`src/rtl/pc_pkg.sv`:
```
// Shared constants and next-PC source encoding for the fetch PC stage.
package pc_pkg;

  localparam int unsigned PC_W_DEF = 32;

  localparam logic [PC_W_DEF-1:0] RESET_PC_DEF = 32'h0000_3000;
  localparam logic [PC_W_DEF-1:0] EXC_VEC_DEF  = 32'h0000_4180;

  localparam int unsigned CLA_SLICE_W = 4;

  // Next-PC source, listed from highest to lowest priority.
  typedef enum logic [2:0] {
    SEL_RST  = 3'd0,
    SEL_EXC  = 3'd1,
    SEL_HOLD = 3'd2,
    SEL_JR   = 3'd3,
    SEL_BR   = 3'd4,
    SEL_SEQ  = 3'd5
  } pc_sel_e;

endpackage : pc_pkg

```
`src/rtl/pc_unit_cla_adder_n.sv`:
```
// N-bit adder built as a ripple of 4-bit carry-lookahead slices.
module cla_adder_n
  import pc_pkg::*;
#(
  parameter int unsigned WIDTH = 32
) (
  input  logic [WIDTH-1:0] x,
  input  logic [WIDTH-1:0] y,
  input  logic             cin,
  output logic [WIDTH-1:0] s,
  output logic             cout
);

  localparam int unsigned NSLICE = WIDTH / CLA_SLICE_W;

  // Carry into each slice; c[NSLICE] is the final carry-out.
  logic [NSLICE:0] c;

  assign c[0] = cin;

  for (genvar i = 0; i < int'(NSLICE); i++) begin : g_slice
    logic [3:0] g;
    logic [3:0] p;
    logic [4:0] cc;

    // Bit generate/propagate for this slice.
    assign g = x[4*i +: 4] & y[4*i +: 4];
    assign p = x[4*i +: 4] ^ y[4*i +: 4];

    // Lookahead carries inside the slice, all derived from the slice carry-in.
    assign cc[0] = c[i];
    assign cc[1] = g[0] | (p[0] & cc[0]);
    assign cc[2] = g[1] | (p[1] & g[0]) | (p[1] & p[0] & cc[0]);
    assign cc[3] = g[2] | (p[2] & g[1]) | (p[2] & p[1] & g[0])
                 | (p[2] & p[1] & p[0] & cc[0]);
    assign cc[4] = g[3] | (p[3] & g[2]) | (p[3] & p[2] & g[1])
                 | (p[3] & p[2] & p[1] & g[0])
                 | (p[3] & p[2] & p[1] & p[0] & cc[0]);

    assign s[4*i +: 4] = p ^ cc[3:0];
    assign c[i+1]      = cc[4];
  end

  assign cout = c[NSLICE];

endmodule : cla_adder_n

```
`src/rtl/pc_unit.sv`:
```
// Fetch program counter: registered PC with priority next-PC selection and
// misaligned-jump redirection to the exception vector.
module pc_unit
  import pc_pkg::*;
#(
  parameter int unsigned           WIDTH    = 32,
  parameter logic [WIDTH-1:0]      RESET_PC = WIDTH'(RESET_PC_DEF),
  parameter logic [WIDTH-1:0]      EXC_VEC  = WIDTH'(EXC_VEC_DEF),
  parameter int unsigned           INC      = 4,
  parameter int unsigned           OFF_W    = 16,
  parameter int unsigned           ALIGN    = 2
) (
  input  logic             clk,
  input  logic             rst,
  input  logic             stall,
  input  logic             br_taken,
  input  logic [OFF_W-1:0] br_off,
  input  logic             jr_en,
  input  logic [WIDTH-1:0] jr_addr,
  input  logic             exc,
  output logic [WIDTH-1:0] pc,
  output logic [WIDTH-1:0] pc_plus_inc,
  output logic             misalign,
  output logic [WIDTH-1:0] bad_addr
);

  localparam int unsigned EXT_W = WIDTH - OFF_W;

  logic [WIDTH-1:0] pc_q, pc_d;
  logic             misalign_q, misalign_d;
  logic [WIDTH-1:0] bad_addr_q, bad_addr_d;

  pc_sel_e          sel_c;
  logic             jr_misaligned_c;
  logic [WIDTH-1:0] br_off_sh_c;
  logic [WIDTH-1:0] br_target_c;
  logic             inc_cout_unused;
  logic             br_cout_unused;

  // Sequential successor of the current PC.
  cla_adder_n #(.WIDTH(WIDTH)) u_inc_add (
    .x    (pc_q),
    .y    (WIDTH'(INC)),
    .cin  (1'b0),
    .s    (pc_plus_inc),
    .cout (inc_cout_unused)
  );

  // Branch offset is in instruction words: sign-extend then scale to bytes.
  always_comb begin
    br_off_sh_c = {{EXT_W{br_off[OFF_W-1]}}, br_off} << ALIGN;
  end

  // Branch target is relative to the sequential successor.
  cla_adder_n #(.WIDTH(WIDTH)) u_br_add (
    .x    (pc_plus_inc),
    .y    (br_off_sh_c),
    .cin  (1'b0),
    .s    (br_target_c),
    .cout (br_cout_unused)
  );

  // Jump targets must have their low ALIGN bits clear.
  always_comb begin
    jr_misaligned_c = |jr_addr[ALIGN-1:0];
  end

  // Priority select of the next-PC source.
  always_comb begin
    sel_c = SEL_SEQ;
    if (rst)           sel_c = SEL_RST;
    else if (exc)      sel_c = SEL_EXC;
    else if (stall)    sel_c = SEL_HOLD;
    else if (jr_en)    sel_c = SEL_JR;
    else if (br_taken) sel_c = SEL_BR;
  end

  // Next-state values for PC and the misalignment report.
  always_comb begin
    pc_d       = pc_plus_inc;
    misalign_d = 1'b0;
    bad_addr_d = bad_addr_q;
    unique case (sel_c)
      SEL_RST: begin
        pc_d       = RESET_PC;
        bad_addr_d = '0;
      end
      SEL_EXC:  pc_d = EXC_VEC;
      SEL_HOLD: pc_d = pc_q;
      SEL_JR: begin
        if (jr_misaligned_c) begin
          pc_d       = EXC_VEC;
          misalign_d = 1'b1;
          bad_addr_d = jr_addr;
        end else begin
          pc_d = jr_addr;
        end
      end
      SEL_BR:  pc_d = br_target_c;
      SEL_SEQ: pc_d = pc_plus_inc;
      default: pc_d = pc_plus_inc;
    endcase
  end

  // State registers with synchronous reset.
  always_ff @(posedge clk) begin
    if (rst) begin
      pc_q       <= RESET_PC;
      misalign_q <= 1'b0;
      bad_addr_q <= '0;
    end else begin
      pc_q       <= pc_d;
      misalign_q <= misalign_d;
      bad_addr_q <= bad_addr_d;
    end
  end

  assign pc       = pc_q;
  assign misalign = misalign_q;
  assign bad_addr = bad_addr_q;

endmodule : pc_unit

```
`config.mk`:
```
export PLATFORM = ihp-sg13g2
export DESIGN_NAME = pc_unit
export DESIGN_NICKNAME = d
export VERILOG_FILES = /design/src/rtl/pc_pkg.sv /design/src/rtl/pc_unit_cla_adder_n.sv /design/src/rtl/pc_unit.sv
export SDC_FILE = /design/constraint.sdc
export NUM_CORES = 1
export LEC_CHECK = 0
export BUFFER_PORTS_ARGS = -buffer_cell sg13g2_buf_4
export CAP_MARGIN = 15
export CORE_UTILIZATION = 37
export DETAILED_ROUTE_END_ITERATION = 8
export PLACE_DENSITY = 0.7
export REMOVE_ABC_BUFFERS = 1
export SLEW_MARGIN = 20
export SYNTH_ARGS = -nofsm -noshare
export SYNTH_HDL_FRONTEND = slang
export SYNTH_SLANG_ARGS = --single-unit
```
`constraint.sdc`:
```
create_clock -name clk -period 2.58 [get_ports clk]
set_input_delay 0.258 -clock clk [delete_from_list [all_inputs] [get_ports clk]]
set_output_delay 0.258 -clock clk [all_outputs]
set_load 0.005 [all_outputs]
```
# Word level (Yosys, flattened, before mapping)
# Index checks and enable logic that the tools add are counted.
dict set report totals {
  ff_bits 65
  in_bits 54
  output_inout_bits 97
  word_cells 310
}
dict set report op_classes {
  n_eq_ne 5
  n_mux 10
  n_bitwise 287
  n_reduce_logical 5
}
# op n
set op_table {}
lappend op_table {{$and A1 B1 Y1} 181}
lappend op_table {{$pmux W32 S5} 1}
lappend op_table {{$xor A4 B4 Y4} 24}
lappend op_table {{$or A1 B1 Y1} 72}
lappend op_table {{$mux W32} 2}
lappend op_table {{$pmux W32 S2} 1}
lappend op_table {{$and A4 B4 Y4} 7}
lappend op_table {{$mux W3} 4}
lappend op_table {{$eq A3 B2 Y1 const B} 2}
lappend op_table {{$reduce_or A2 Y1} 2}
lappend op_table {{$and A3 B3 Y3} 1}
lappend op_table {{$eq A3 B1 Y1 const B} 1}
lappend op_table {{$eq A3 B3 Y1 const B} 1}
lappend op_table {{$logic_not A3 Y1} 1}
lappend op_table {{$mux W1} 2}
lappend op_table {{$ne A2 B2 Y1 const B} 1}
lappend op_table {{$not A1 Y1} 2}
lappend op_table {{$reduce_and A2 Y1} 1}
lappend op_table {{$reduce_bool A2 Y1} 1}

# Depth between registers and ports, before layout
# Gate-level depths: netlist (run 1).
dict set report depth {
  depth_word 24
  depth_mapped 17
}

# Modules after synthesis
# Synthesis (run 1) repeated with hierarchy kept, for this count alone.
dict set report hier_totals {
  cells_unflattened 904
  area_unflattened_um2 11487.3
}
# module instances cells_per_inst area_per_inst_um2
set by_module_without_submodules {}
lappend by_module_without_submodules {pc_unit 1 372 5975.7}
lappend by_module_without_submodules {cla_adder_n 2 266 2755.8}

# Worst setup path after synthesis (run 1)
# OpenSTA, ideal clock, no wires.
dict set report synth_path {
  path_kind {input to register}
  from {input port br_off[0]}
  to {register pc_q[19] (netlist: pc[19])}
  setup_time_ns 0.128
  arrival_time_ns 2.051
  required_time_ns 2.452
  setup_slack_ns 0.401
  stages 16
  n_path_buf 6
  cell_sequence {buf_2 -> o21ai_1 -> a221oi_1 -> buf_2 -> a21o_1 -> nand3_1 -> a221oi_1 -> buf_1 -> a221oi_1 -> buf_4 -> o21ai_1 -> buf_4 -> buf_2 -> mux2_1 -> xnor2_1 -> o21ai_1}
}
dict set report synth_between {
  elab_chain_len 15
  elab_cells_between_ends 20
}
# item line
set synth_rtl {}
lappend synth_rtl {{from (decl)} pc_unit.sv:17} ;# input logic [OFF_W-1:0] br_off,
lappend synth_rtl {{$and A4 B4 Y4 / $xor A4 B4 Y4 (equally long branches)} {pc_unit_cla_adder_n.sv:27, pc_unit_cla_adder_n.sv:28}}
lappend synth_rtl {{$and A1 B1 Y1, on equally long branches} {pc_unit_cla_adder_n.sv:36, pc_unit_cla_adder_n.sv:37}}
lappend synth_rtl {{$or A1 B1 Y1, or another cell as far along} pc_unit_cla_adder_n.sv:36} ;# assign cc[4] = g[3] | (p[3] & g[2]) | (p[3] & p[2] & g[1])
lappend synth_rtl {{$or A1 B1 Y1 / $and A1 B1 Y1 (equally long branches)} {pc_unit_cla_adder_n.sv:36, pc_unit_cla_adder_n.sv:37}}
lappend synth_rtl {{$or A1 B1 Y1 (*)} pc_unit_cla_adder_n.sv:37} ;# | (p[3] & p[2] & p[1] & g[0])
lappend synth_rtl {{$and A1 B1 Y1 (*)} pc_unit_cla_adder_n.sv:38} ;# | (p[3] & p[2] & p[1] & p[0] & cc[0]);
lappend synth_rtl {{$or A1 B1 Y1 (*)} pc_unit_cla_adder_n.sv:38}
lappend synth_rtl {{$and A1 B1 Y1 (*)} pc_unit_cla_adder_n.sv:38}
lappend synth_rtl {{$or A1 B1 Y1 (*)} pc_unit_cla_adder_n.sv:38}
lappend synth_rtl {{$and A1 B1 Y1 (*)} pc_unit_cla_adder_n.sv:38}
lappend synth_rtl {{$or A1 B1 Y1 (*)} pc_unit_cla_adder_n.sv:38}
lappend synth_rtl {{$and A1 B1 Y1 (*)} pc_unit_cla_adder_n.sv:35} ;# | (p[2] & p[1] & p[0] & cc[0]);
lappend synth_rtl {{$or A1 B1 Y1 (*)} pc_unit_cla_adder_n.sv:35}
lappend synth_rtl {{$xor A4 B4 Y4 (*)} pc_unit_cla_adder_n.sv:40} ;# assign s[4*i +: 4] = p ^ cc[3:0];
lappend synth_rtl {{$pmux W32 S5 (*)} pc_unit.sv:83} ;# unique case (sel_c)
lappend synth_rtl {{to (signal assigned)} pc_unit.sv:112} ;# pc_q <= pc_d;
lappend synth_rtl {{to (decl)} pc_unit.sv:29} ;# logic [WIDTH-1:0] pc_q, pc_d;
# Mark *: on every way between the ends. The rest lies on a longest branch, timed or not.
# A chain may end at the register's enable or synchronous reset.

# Final worst setup path (run 1)
dict set report layout_path {
  from {register pc_q[4] (netlist: pc[4])}
  to {register pc_q[16] (netlist: pc[16])}
}
dict set report layout_between {
  elab_chain_len 15
  elab_cells_between_ends 61
}
# item line
set layout_rtl {}
lappend layout_rtl {{$and A1 B1 Y1, on equally long branches (2 in a row)} {pc_unit_cla_adder_n.sv:35, pc_unit_cla_adder_n.sv:33}}
lappend layout_rtl {{$xor A4 B4 Y4} pc_unit_cla_adder_n.sv:40}
lappend layout_rtl {{$xor A4 B4 Y4 / $and A4 B4 Y4 (equally long branches)} {pc_unit_cla_adder_n.sv:28, pc_unit_cla_adder_n.sv:27}}
lappend layout_rtl {{$and A1 B1 Y1, on equally long branches} {pc_unit_cla_adder_n.sv:36, pc_unit_cla_adder_n.sv:37, pc_unit_cla_adder_n.sv:38}}
lappend layout_rtl {{$or A1 B1 Y1, or another cell as far along (2 in a row)} pc_unit_cla_adder_n.sv:36}
lappend layout_rtl {{$or A1 B1 Y1 / $and A1 B1 Y1 (equally long branches)} {pc_unit_cla_adder_n.sv:37, pc_unit_cla_adder_n.sv:38}}
lappend layout_rtl {{$or A1 B1 Y1} pc_unit_cla_adder_n.sv:38}
lappend layout_rtl {{$and A1 B1 Y1} pc_unit_cla_adder_n.sv:38}
lappend layout_rtl {{$or A1 B1 Y1} pc_unit_cla_adder_n.sv:38}
lappend layout_rtl {{$and A1 B1 Y1} pc_unit_cla_adder_n.sv:38}
lappend layout_rtl {{$or A1 B1 Y1} pc_unit_cla_adder_n.sv:38}
lappend layout_rtl {{$xor A4 B4 Y4} pc_unit_cla_adder_n.sv:40}
lappend layout_rtl {{$pmux W32 S5 (*)} pc_unit.sv:83}
# Marks and branches as above.

==> metrics.log, run 1 <==
INFO  metric crit_path_end_kind = flop
INFO  metric layout-drive-gt1-share = 0.173
INFO  metric worst_ep_arrival_time = 2600 ps
INFO  metric top_library_cells_by_usage_in_the_layout_fill_and_taps_aside = buf_4 (149), nand2_1 (114), a21oi_1 (77)
INFO  metric drcViolationCount = 0
INFO  metric share_of_total_power_consumed_by_net_switching = 0.203
INFO  metric die_area = 0.0407 mm²
INFO  metric slew_at_the_pin_closest_to_its_max_slew_limit = 363 ps
INFO  metric row_count = 43
INFO  metric drt_iter0_drc = 382
INFO  metric reg2reg_setup_slack = 160 ps
INFO  metric place_congestion = 0.556
INFO  metric share_comb_of_total_power = 0.138
INFO  metric critPathCapture = pc[16]$_SDFFE_PP0N_
INFO  metric cell_types_occupying_the_most_area_after_synthesis = dfrbpq_1 (30%), nand2_1 (8.1%), a21oi_1 (6.8%)
INFO  metric firstDrtPassIters = 4
INFO  metric violations = fanout limit
INFO  metric total_clock_buffers_created_by_cts = 17
INFO  metric insertedDiodeCount = 0
INFO  metric ys_seq_area_frac = 0.300
INFO  metric final_core_utilization = 0.501
INFO  metric syn_avg_cell_area = 12.7 µm²
INFO  metric clock_sink_count = 63
INFO  metric drtAntennaViolNets = 0
INFO  metric cts.htree.levels = 4
INFO  metric slew_violations = 0
INFO  metric synth_instances = 806
INFO  metric max_freq = 0.413 GHz
INFO  metric yosys_warnings = 1
INFO  metric cts_root_buf = buf_8
INFO  metric critPathRequiredTime = 2760 ps
INFO  metric numPortBuffers = 146
INFO  metric detail_route.wirelength = 28100 µm
INFO  metric synthDistinctLibCells = 36
INFO  metric clock_path_buffers = 2
INFO  metric cp-startpoint = pc[4]$_SDFFE_PP0N_
INFO  metric clk_transition_reported_paths = 30 ps
INFO  metric final-hold-violation-count = 0
INFO  metric preCtsSetupSlack = 165 ps
INFO  metric drv_fanout = 1
INFO  metric outcome = finished with violations
INFO  metric tcrit_tclk_final = 0.938
INFO  metric timing.reg2reg.worst_path_depth = 13
INFO  metric synth.largest_area_cell = dfrbpq_1
INFO  metric placeableCoreArea = 0.0270 mm²
INFO  metric netlist_area = 0.0103 mm²
INFO  metric clock_latency = 300 ps
INFO  metric global_route.overflow_total = 0
INFO  metric timing.clock.skew = 13.5 ps
INFO  metric initial_antenna_violation_count = 0
INFO  metric finalCriticalPeriod = 2420 ps
INFO  metric highest_layer = Metal4
INFO  metric seq_power_share = 0.443
INFO  metric power.density_cell_area = 231 mW/mm²
INFO  metric track_usage = 0.0929
INFO  metric cap_viol_max_count = 0
INFO  metric switchingPower = 634 µW
INFO  metric critical_path.max_fanout = 8
INFO  metric dr_wl_metal3 = 13500 µm
INFO  metric synth.top_cell.area_share = 0.300
INFO  metric via_density_per_instance = 6.03
INFO  metric final.setup.worst_slack = 159 ps
INFO  metric layout_commonest_cell = buf_4
INFO  metric area_delta_synth_final = 31.6%
INFO  metric finalSetupViolCount = 0
INFO  metric synthFlopType = dfrbpq_1
INFO  metric wire_length_of_the_first_global_routing_pass = 43300 µm
INFO  metric hold_class = in -> reg
INFO  metric num_tap_cells = 0
INFO  metric ioPinCount = 151
INFO  metric tritoncts_clock_tree = built
INFO  metric routed-via-count = 6255
INFO  metric r2r_start = pc[4]$_SDFFE_PP0N_
INFO  metric clockPowerShare = 0.420
INFO  metric critical_path_class = reg -> reg
INFO  metric die_w = 202 µm
INFO  metric wl_per_cell = 27.1 µm
INFO  metric metal4WireLength = 939 µm
INFO  metric vdd_drop_max = 3160 µV
INFO  metric synth_seq_cells = 63
INFO  metric chipHeight = 202 µm
INFO  metric cellLeakagePower = 917 nW
INFO  metric total_half_perimeter_wirelength_after_legalization_and_detailed_placement = 23200 µm
INFO  metric initial_core_util = 0.381
INFO  metric nets = 1093
INFO  metric routedLengthmetal2 = 13700 µm
INFO  metric internal_power = 2.49 mW
INFO  metric grt_start_max_net_pins = 17
INFO  metric n_fill_cell = 1655
INFO  metric relative_slew_margins = 0.855
INFO  metric critPathLaunchType = flop
INFO  metric vias_in_the_first_global_route = 6364
INFO  metric worst_r2r_endpoint = pc[16]$_SDFFE_PP0N_
layout make-up:
type | count | area [µm²] | share of cell area
Sequential cell | 63 | 3090 | 0.228
Timing Repair Buffer | 231 | 2770 | 0.205
Multi-Input combinational cell | 618 | 6210 | 0.459
Clock inverter | 1 | 5.44 | 0.000402
Inverter | 41 | 223 | 0.0165
Tie cell | 67 | 486 | 0.0360
Clock buffer | 17 | 749 | 0.0554
how the worst min path moves through the flow:
stage / startpoint / to / slack, ps / depth (start not counted)
2_1_floorplan: bad_addr[10]$_SDFFE_PP0P_ / bad_addr[10]$_SDFFE_PP0P_ / 280 / 2
3_3_place_gp: bad_addr[15]$_SDFFE_PP0P_ / bad_addr[15]$_SDFFE_PP0P_ / 290 / 2
6_report: jr_addr[29] / bad_addr[29]$_SDFFE_PP0P_ / 130 / 3
4_1_cts: jr_addr[25] / bad_addr[25]$_SDFFE_PP0P_ / 90 / 3
5_1_grt: jr_addr[16] / bad_addr[16]$_SDFFE_PP0P_ / 90 / 3
3_5_place_dp: bad_addr[26]$_SDFFE_PP0P_ / bad_addr[26]$_SDFFE_PP0P_ / 290 / 2
cell families (layout without fill, tap and decap cells):
group / count (synthesis) / in the layout / synth area share
AO/OA/AOI/OAI: 199 / 199 / 0.198
XOR/XNOR: 56 / 56 / 0.0791
buffers and inverters: 123 / 290 / 0.0950
flip-flops: 63 / 63 / 0.300
multiplexers: 14 / 14 / 0.0247
other: 2 / 67 / 0.00141
AND/OR/NAND/NOR: 349 / 349 / 0.301
synth_stat cells, drive strengths merged, types with 4 or more instances:
cell type / n
nor3: 33
mux2: 14
o21ai: 62
inv: 41
and4: 9
or3: 6
dfrbpq: 63
nor4: 13
and2: 17
nand2b: 7
a21oi: 77
xnor2: 44
or2: 13
a21o: 13
and3: 12
nor2: 62
nand3: 32
nand2: 114
buf: 82
or4: 4
xor2: 12
nor2b: 10
a221oi: 27
nand4: 15
a22oi: 20
power groups by stage:
stage	clock network, mW	logic, mW	registers, mW
2_1_floorplan	0	0.207	1.39
3_3_place_gp	0	0.419	1.39
3_5_place_dp	0	0.422	1.39
4_1_cts	1.33	0.424	1.38
5_1_grt	1.38	0.475	1.38
6_report	1.31	0.430	1.38
what timing repair did:
item	4_1_cts	5_1_grt
endpoints found under the setup margin	0	13
resized for setup	0	7
hold buffers	0	0
setup buffers	0	5
layer usage:
layer,up-vias,track usage
Metal4,0,0.00109
Metal1,3228,-
Metal5,-,0
Metal2,2886,0.218
Metal3,141,0.159
flip-flops by register name, summed over array words and instances, names as in the netlist:
signal and cells:
pc 30, misalign 1, bad_addr 32
worst max-delay path, stage by stage, from the launching register on:
cell,delay [ps]
dfrbpq_1,230
buf_2,140
nor4_1,340
nor2_1,160
a21o_1,170
nand3_1,70
a221oi_1,110
a221oi_1,260
buf_2,200
buf_1,110
o21ai_1,120
o21ai_1,150
xnor2_1,120
a21o_1,120
stage by stage:
step                      setup TNS, ps  power, mW  cells  hold slack [ps]  cell area [µm²]
after floorplan                   -3020       1.60    789              279             9990
after global placement                0       1.81   1015              289            12700
after detailed placement              0       1.81   1015              294            12700
after CTS                             0       3.14   1033             94.0            13500
after global routing              -38.4       3.24   1038             92.3            13500
final                                 0       3.12   1038              131            13500
(Power assumes the default switching activity.)
==> inputs of run 2 (changes only) <==
--- a/config.mk
+++ b/config.mk
@@ -10,7 +10,6 @@
 export CORE_UTILIZATION = 37
 export DETAILED_ROUTE_END_ITERATION = 8
 export PLACE_DENSITY = 0.7
-export REMOVE_ABC_BUFFERS = 1
 export SLEW_MARGIN = 20
 export SYNTH_ARGS = -nofsm -noshare
 export SYNTH_HDL_FRONTEND = slang
==> metrics.log, run 2 (synthesized netlist as in run 1, its figures left out) <==
INFO  metric outcome = finished with violations (unchanged)
INFO  metric violations = fanout limit (unchanged)
INFO  metric multi_input_gate_area = 0.00620 mm² (was 0.00621 mm²)
INFO  metric dr_wl_metal3 = 13300 µm (was 13500 µm)
INFO  metric total_clock_buffers_created_by_cts = 17 (unchanged)
INFO  metric drtAntennaViolNets = 0 (unchanged)
INFO  metric finalSetupViolCount = 0 (unchanged)
INFO  metric placeableCoreArea = 0.0270 mm² (unchanged)
INFO  metric sequential_cell_area = 0.00309 mm² (unchanged)
INFO  metric layout-drive-gt1-share = 0.169 (was 0.173)
INFO  metric firstDrtPassIters = 4 (unchanged)
INFO  metric drv_fanout = 1 (unchanged)
INFO  metric drt_iter0_drc = 347 (was 382)
INFO  metric n_fill_cell = 1657 (was 1655)
INFO  metric row_count = 43 (unchanged)
INFO  metric critPathLaunchType = flop (unchanged)
INFO  metric vdd_drop_max = 15700 µV (was 3160 µV)
INFO  metric cellLeakagePower = 914 nW (was 917 nW)
INFO  metric cap_viol_max_count = 0 (unchanged)
INFO  metric holdWs = 134 ps (was 131 ps)
INFO  metric timing.clock.skew = 17.0 ps (was 13.5 ps)
INFO  metric num_tap_cells = 0 (unchanged)
INFO  metric final-hold-violation-count = 0 (unchanged)
INFO  metric crit_path_end_kind = flop (unchanged)
INFO  metric critPathRequiredTime = 2730 ps (was 2760 ps)
INFO  metric initial_core_util = 0.381 (unchanged)
INFO  metric max_freq = 0.417 GHz (was 0.413 GHz)
INFO  metric detail_route.wirelength = 28500 µm (was 28100 µm)
INFO  metric critical_path_class = reg -> reg (unchanged)
INFO  metric layout_commonest_cell = buf_4 (unchanged)
INFO  metric die_area = 0.0407 mm² (unchanged)
INFO  metric critical_path.max_fanout = 8 (unchanged)
INFO  metric slew_at_the_pin_closest_to_its_max_slew_limit = 363 ps (about the same)
INFO  metric metal4WireLength = 1030 µm (was 939 µm)
INFO  metric wl_per_cell = 27.4 µm (was 27.1 µm)
INFO  metric cts_root_buf = buf_8 (unchanged)
INFO  metric via_density_per_instance = 5.97 (was 6.03)
INFO  metric chipHeight = 202 µm (unchanged)
INFO  metric hold_class = in -> reg (unchanged)
INFO  metric slew_violations = 0 (unchanged)
INFO  metric place_congestion = 0.544 (was 0.556)
INFO  metric tritoncts_clock_tree = built (unchanged)
INFO  metric worst_ep_arrival_time = 2550 ps (was 2600 ps)
INFO  metric largest_register_ffs = 32 (unchanged)
INFO  metric routedLengthmetal2 = 14200 µm (was 13700 µm)
INFO  metric numPortBuffers = 146 (unchanged)
INFO  metric unrepaired_setup_endpoints_after_global_routing = true
INFO  metric initial_antenna_violation_count = 0 (unchanged)
INFO  metric clock_sink_count = 63 (unchanged)
INFO  metric cts.htree.levels = 4 (unchanged)
INFO  metric drcViolationCount = 0 (unchanged)
INFO  metric total_half_perimeter_wirelength_after_legalization_and_detailed_placement = 23800 µm (was 23200 µm)
INFO  metric wire_length_of_the_first_global_routing_pass = 43900 µm (was 43300 µm)
INFO  metric tcrit_tclk_final = 0.929 (was 0.938)
INFO  metric finalCriticalPeriod = 2400 ps (was 2420 ps)
INFO  metric nets = 1097 (was 1093)
INFO  metric vias_in_the_first_global_route = 6335 (was 6364)
INFO  metric clock_latency = 300 ps (about the same)
INFO  metric ioPinCount = 151 (unchanged)
INFO  metric power.density_cell_area = 231 mW/mm² (about the same)
INFO  metric relative_slew_margins = 0.855 (about the same)
INFO  metric postCtsHoldBufs = 0 (unchanged)
INFO  metric insertedDiodeCount = 0 (unchanged)
INFO  metric final_core_utilization = 0.502 (was 0.501)
INFO  metric top_library_cells_by_usage_in_the_layout_fill_and_taps_aside = buf_4 (146), nand2_1 (114), buf_1 (85) (was buf_4 (149), nand2_1 (114), a21oi_1 (77))
INFO  metric clk_transition_reported_paths = 30 ps (about the same)
INFO  metric grt_start_max_net_pins = 17 (unchanged)
INFO  metric area_delta_synth_final = 31.8% (was 31.6%)
INFO  metric global_route.overflow_total = 0 (unchanged)
INFO  metric track_usage = 0.0940 (was 0.0929)
INFO  metric die_w = 202 µm (unchanged)
INFO  metric routed-via-count = 6216 (was 6255)
INFO  metric clock_path_buffers = 2 (unchanged)
==> run 2: worst paths after layout <==
kind / start / endpoint / slack (ps) / cells after the start
max: pc[2]$_SDFFE_PP0N_ / pc[19]$_SDFFE_PP0N_ / 180 / 13
min reg2reg: bad_addr[15]$_SDFFE_PP0P_ / bad_addr[15]$_SDFFE_PP0P_ / 300 / 2
min: jr_addr[20] / bad_addr[20]$_SDFFE_PP0P_ / 130 / 3
max reg2reg: pc[2]$_SDFFE_PP0N_ / pc[19]$_SDFFE_PP0N_ / 180 / 13
==> run 2: layout make-up <==
class                           instances  share of cell area
Multi-Input combinational cell        618               0.458
Inverter                               41              0.0165
Sequential cell                        63               0.228
Clock inverter                          1            0.000402
Clock buffer                           17              0.0553
Tie cell                               67              0.0359
Timing Repair Buffer                  235               0.206
==> run 2: metal layers <==
| metal | part of all wire | up-vias | GRT usage |
|---|---|---|---|
| Metal4 | 0.036 | 0 | 0.00619 |
| Metal3 | 0.46 | 146 | 0.155 |
| Metal5 | 0 | - | 0 |
| Metal1 | - | 3249 | - |
| Metal2 | 0.50 | 2821 | 0.223 |
==> run 2: what timing repair did <==
item | in CTS | in global routing
setup buffers | 0 | 4
resized for setup | 0 | 2
endpoints found under the setup margin | 0 | 10
==> run 2: power breakdown <==
part / switching (mW) / internal, mW
combinational: 0.236 / 0.200
clock: 0.379 / 0.928
sequential: 0.0222 / 1.36
==> run 2: worst max-delay path: stages (launching register included) <==
cell and delay (ps):
dfrbpq_1 230, nand3_1 220, nor3_2 290, buf_1 160, o21ai_1 80, a22oi_1 110, and4_1 180, a221oi_1 130
o21ai_1 180, buf_8 130, buf_2 150, mux2_1 200, xnor2_1 90, o21ai_1 90
==> run 2: through the flow <==
| stage | area, µm² | instances | setup TNS [ps] | total power, mW | setup slack [ps] |
|---|---|---|---|---|---|
| floorplan | 10700 | 871 | 0 | 1.64 | 401 |
| global placement | 12700 | 1020 | 0 | 1.82 | 202 |
| detailed placement | 12700 | 1020 | 0 | 1.82 | 119 |
| CTS | 13500 | 1038 | 0 | 3.14 | 91.5 |
| global route | 13500 | 1042 | -18.4 | 3.24 | -15.1 |
| finish | 13500 | 1042 | 0 | 3.13 | 184 |
==> inputs of run 3 (changes only) <==
--- a/config.mk
+++ b/config.mk
@@ -5,11 +5,11 @@
 export SDC_FILE = /design/constraint.sdc
 export NUM_CORES = 1
 export LEC_CHECK = 0
-export BUFFER_PORTS_ARGS = -buffer_cell sg13g2_buf_4
 export CAP_MARGIN = 15
 export CORE_UTILIZATION = 37
 export DETAILED_ROUTE_END_ITERATION = 8
-export PLACE_DENSITY = 0.7
+export DONT_BUFFER_PORTS = 1
+export PLACE_DENSITY = 0.63
 export SLEW_MARGIN = 20
 export SYNTH_ARGS = -nofsm -noshare
 export SYNTH_HDL_FRONTEND = slang
==> constraint.sdc (replaced) <==
create_clock -name clk -period 2.58 [get_ports clk]
set_input_delay 0.258 -clock clk [delete_from_list [all_inputs] [get_ports clk]]
set_output_delay 0.258 -clock clk [all_outputs]
set_load 0.02 [all_outputs]
==> metrics.log, run 3 (synthesized netlist as in run 1, its figures left out) <==
INFO  metric violations = fanout limit (unchanged)
INFO  metric cts_root_buf = buf_8 (unchanged)
INFO  metric critical_path.cell_chain = and3_1, nand3_1, buf_4, nor4_1, a221oi_1, and4_1, a221oi_1, buf_1, buf_1, o21ai_1, a22oi_1, mux2_1, or3_1 (was nand3_1, nor3_2, buf_1, o21ai_1, a22oi_1, and4_1, a221oi_1, o21ai_1, buf_8, buf_2, mux2_1, xnor2_1, o21ai_1)
INFO  metric insertedDiodeCount = 0 (unchanged)
INFO  metric total_clock_buffers_created_by_cts = 17 (unchanged)
INFO  metric crit_path_end_kind = flop (unchanged)
INFO  metric tns = 0 ps (unchanged)
INFO  metric die_w = 202 µm (unchanged)
INFO  metric switchingPower = 620 µW (was 638 µW)
INFO  metric wl_per_cell = 31.9 µm (was 27.4 µm)
INFO  metric internal_power = 2.40 mW (was 2.49 mW)
INFO  metric clock_latency = 300 ps (about the same)
INFO  metric relative_slew_margins = 0.828 (was 0.855)
INFO  metric track_usage = 0.0936 (was 0.0940)
INFO  metric power.density_cell_area = 263 mW/mm² (was 231 mW/mm²)
INFO  metric initial_antenna_violation_count = 0 (unchanged)
INFO  metric vdd_drop_max = 4390 µV (was 15700 µV)
INFO  metric drtAntennaViolNets = 0 (unchanged)
INFO  metric critPathLaunchType = flop (unchanged)
INFO  metric clock_path_buffers = 2 (unchanged)
INFO  metric critical_path_class = reg -> reg (unchanged)
INFO  metric dpl_cell_area = 0.0106 mm² (was 0.0127 mm²)
INFO  metric tritoncts_clock_tree = built (unchanged)
INFO  metric grt_start_max_net_pins = 51 (was 17)
INFO  metric timing.clock.skew = 5.33 ps (was 17.0 ps)
INFO  metric routed-via-count = 5860 (was 6216)
INFO  metric drcViolationCount = 0 (unchanged)
INFO  metric initial_core_util = 0.381 (unchanged)
INFO  metric largest_register_ffs = 32 (unchanged)
INFO  metric sequential_cell_area = 0.00309 mm² (unchanged)
INFO  metric cpMaxStageDelayCell = dfrbpq_1 (was nor3_2)
INFO  metric max_freq = 0.406 GHz (was 0.417 GHz)
INFO  metric multi_input_gate_area = 0.00621 mm² (was 0.00620 mm²)
INFO  metric critical_path.max_fanout = 6 (was 8)
INFO  metric cts.htree.levels = 4 (unchanged)
INFO  metric num_tap_cells = 0 (unchanged)
INFO  metric drt_iter0_drc = 358 (was 347)
INFO  metric final-hold-violation-count = 0 (unchanged)
INFO  metric crit_path_max_incr_delay = 260 ps (was 290 ps)
INFO  metric detail_route.wirelength = 28700 µm (was 28500 µm)
INFO  metric holdWs = 17.3 ps (was 134 ps)
INFO  metric clockPowerShare = 0.432 (was 0.418)
INFO  metric top_library_cells_by_usage_in_the_layout_fill_and_taps_aside = nand2_1 (114), buf_1 (87), a21oi_1 (77) (was buf_4 (146), nand2_1 (114), buf_1 (85))
INFO  metric vias_in_the_first_global_route = 5771 (was 6335)
INFO  metric share_comb_of_total_power = 0.106 (was 0.140)
INFO  metric cap_viol_max_count = 0 (unchanged)
INFO  metric layout_commonest_cell = nand2_1 (was buf_4)
INFO  metric seq_power_share = 0.461 (was 0.442)
INFO  metric worst_ep_arrival_time = 2640 ps (was 2550 ps)
INFO  metric clock_sink_count = 63 (unchanged)
INFO  metric cellLeakagePower = 1010 nW (was 914 nW)
INFO  metric n_fill_cell = 1715 (was 1657)
INFO  metric via_density_per_instance = 6.51 (was 5.97)
INFO  metric placeableCoreArea = 0.0270 mm² (unchanged)
INFO  metric drv_fanout = 1 (unchanged)
INFO  metric firstDrtPassIters = 4 (unchanged)
INFO  metric global_route.overflow_total = 0 (unchanged)
INFO  metric numPortBuffers = 0 (was 146)
INFO  metric nets = 955 (was 1097)
INFO  metric chipHeight = 202 µm (unchanged)
INFO  metric outcome = finished with violations (unchanged)
INFO  metric clk_transition_reported_paths = 30 ps (about the same)
INFO  metric row_count = 43 (unchanged)
INFO  metric total_half_perimeter_wirelength_after_legalization_and_detailed_placement = 23300 µm (was 23800 µm)
INFO  metric postCtsHoldBufs = 0 (unchanged)
INFO  metric wire_length_of_the_first_global_routing_pass = 42800 µm (was 43900 µm)
INFO  metric area_delta_synth_final = 11.7% (was 31.8%)
INFO  metric share_of_total_power_consumed_by_net_switching = 0.205 (was 0.204)
INFO  metric unrepaired_setup_endpoints_after_global_routing = false (was true)
INFO  metric finalSetupViolCount = 0 (unchanged)
INFO  metric hold_class = in -> reg (unchanged)
INFO  metric die_area = 0.0407 mm² (unchanged)
INFO  metric slew_at_the_pin_closest_to_its_max_slew_limit = 432 ps (was 363 ps)
INFO  metric finalCriticalPeriod = 2460 ps (was 2400 ps)
INFO  metric slew_violations = 0 (unchanged)
INFO  metric place_congestion = 0.545 (was 0.544)
INFO  metric tcrit_tclk_final = 0.955 (was 0.929)
INFO  metric layout-drive-gt1-share = 0.0356 (was 0.169)
INFO  metric ioPinCount = 151 (unchanged)
INFO  metric design_area = 0.0115 mm² (was 0.0135 mm²)
INFO  metric critPathRequiredTime = 2760 ps (was 2730 ps)
-- run 3: final timing paths --
kind | slack (ps) | cells past startpoint | endpoint | startpoint
min reg2reg | 340 | 2 | pc[9]$_SDFFE_PP0N_ | pc[9]$_SDFFE_PP0N_
max | 120 | 13 | pc[29]$_SDFFE_PP0N_ | pc[7]$_SDFFE_PP0N_
min | 20 | 1 | bad_addr[9]$_SDFFE_PP0P_ | rst
max reg2reg | 120 | 13 | pc[29]$_SDFFE_PP0N_ | pc[7]$_SDFFE_PP0N_
-- run 3: layer usage --
| metal | wire (µm) | vias to the layer above | GRT usage |
|---|---|---|---|
| Metal5 | 0 | - | 0 |
| Metal4 | 1310 | 0 | 0.00402 |
| Metal3 | 13600 | 194 | 0.156 |
| Metal2 | 13800 | 2710 | 0.222 |
| Metal1 | - | 2956 | - |
-- run 3: final cells by class --
type,instances,share of cell area
multi-input cells,618,0.541
flip-flops and latches,63,0.269
clock buffers,17,0.0653
repair buffers,93,0.0629
tie cells,67,0.0424
inverters,41,0.0194
clock inverters,1,0.000474
-- run 3: worst max-delay path, delay by kind of cell (launching register included) --
family	cells	cell delay, ps
AND/OR/NAND/NOR	5	800
flip-flops	1	260
multiplexers	1	190
AO/OA/AOI/OAI	4	660
buffers and inverters	3	440
-- run 3: repair_timing --
item	CTS	global route
pin swaps	1	6
cloned	0	0
endpoints found under the setup margin	1	15
setup buffers	1	6
hold endpoints to repair	0	0
gates resized for setup	0	2
-- run 3: power groups by stage --
stage	registers (mW)	logic [mW]	clock network (mW)
global route	1.40	0.359	1.37
floorplan	1.40	0.271	0
global placement	1.41	0.315	0
finish	1.39	0.322	1.31
CTS	1.40	0.317	1.33
detailed placement	1.41	0.316	0
-- run 3: metrics by stage --
| stage | setup slack [ps] | utilization | std cells | power [mW] |
|---|---|---|---|---|
| 3_5_place_dp | 31.9 | 0.394 | 875 | 1.72 |
| 5_1_grt | 6.63 | 0.425 | 900 | 3.12 |
| 3_3_place_gp | 64.9 | 0.394 | 875 | 1.72 |
| 6_report | 116 | 0.425 | 900 | 3.02 |
| 2_1_floorplan | 349 | - | 871 | 1.67 |
| 4_1_cts | 53.0 | 0.423 | 894 | 3.04 |
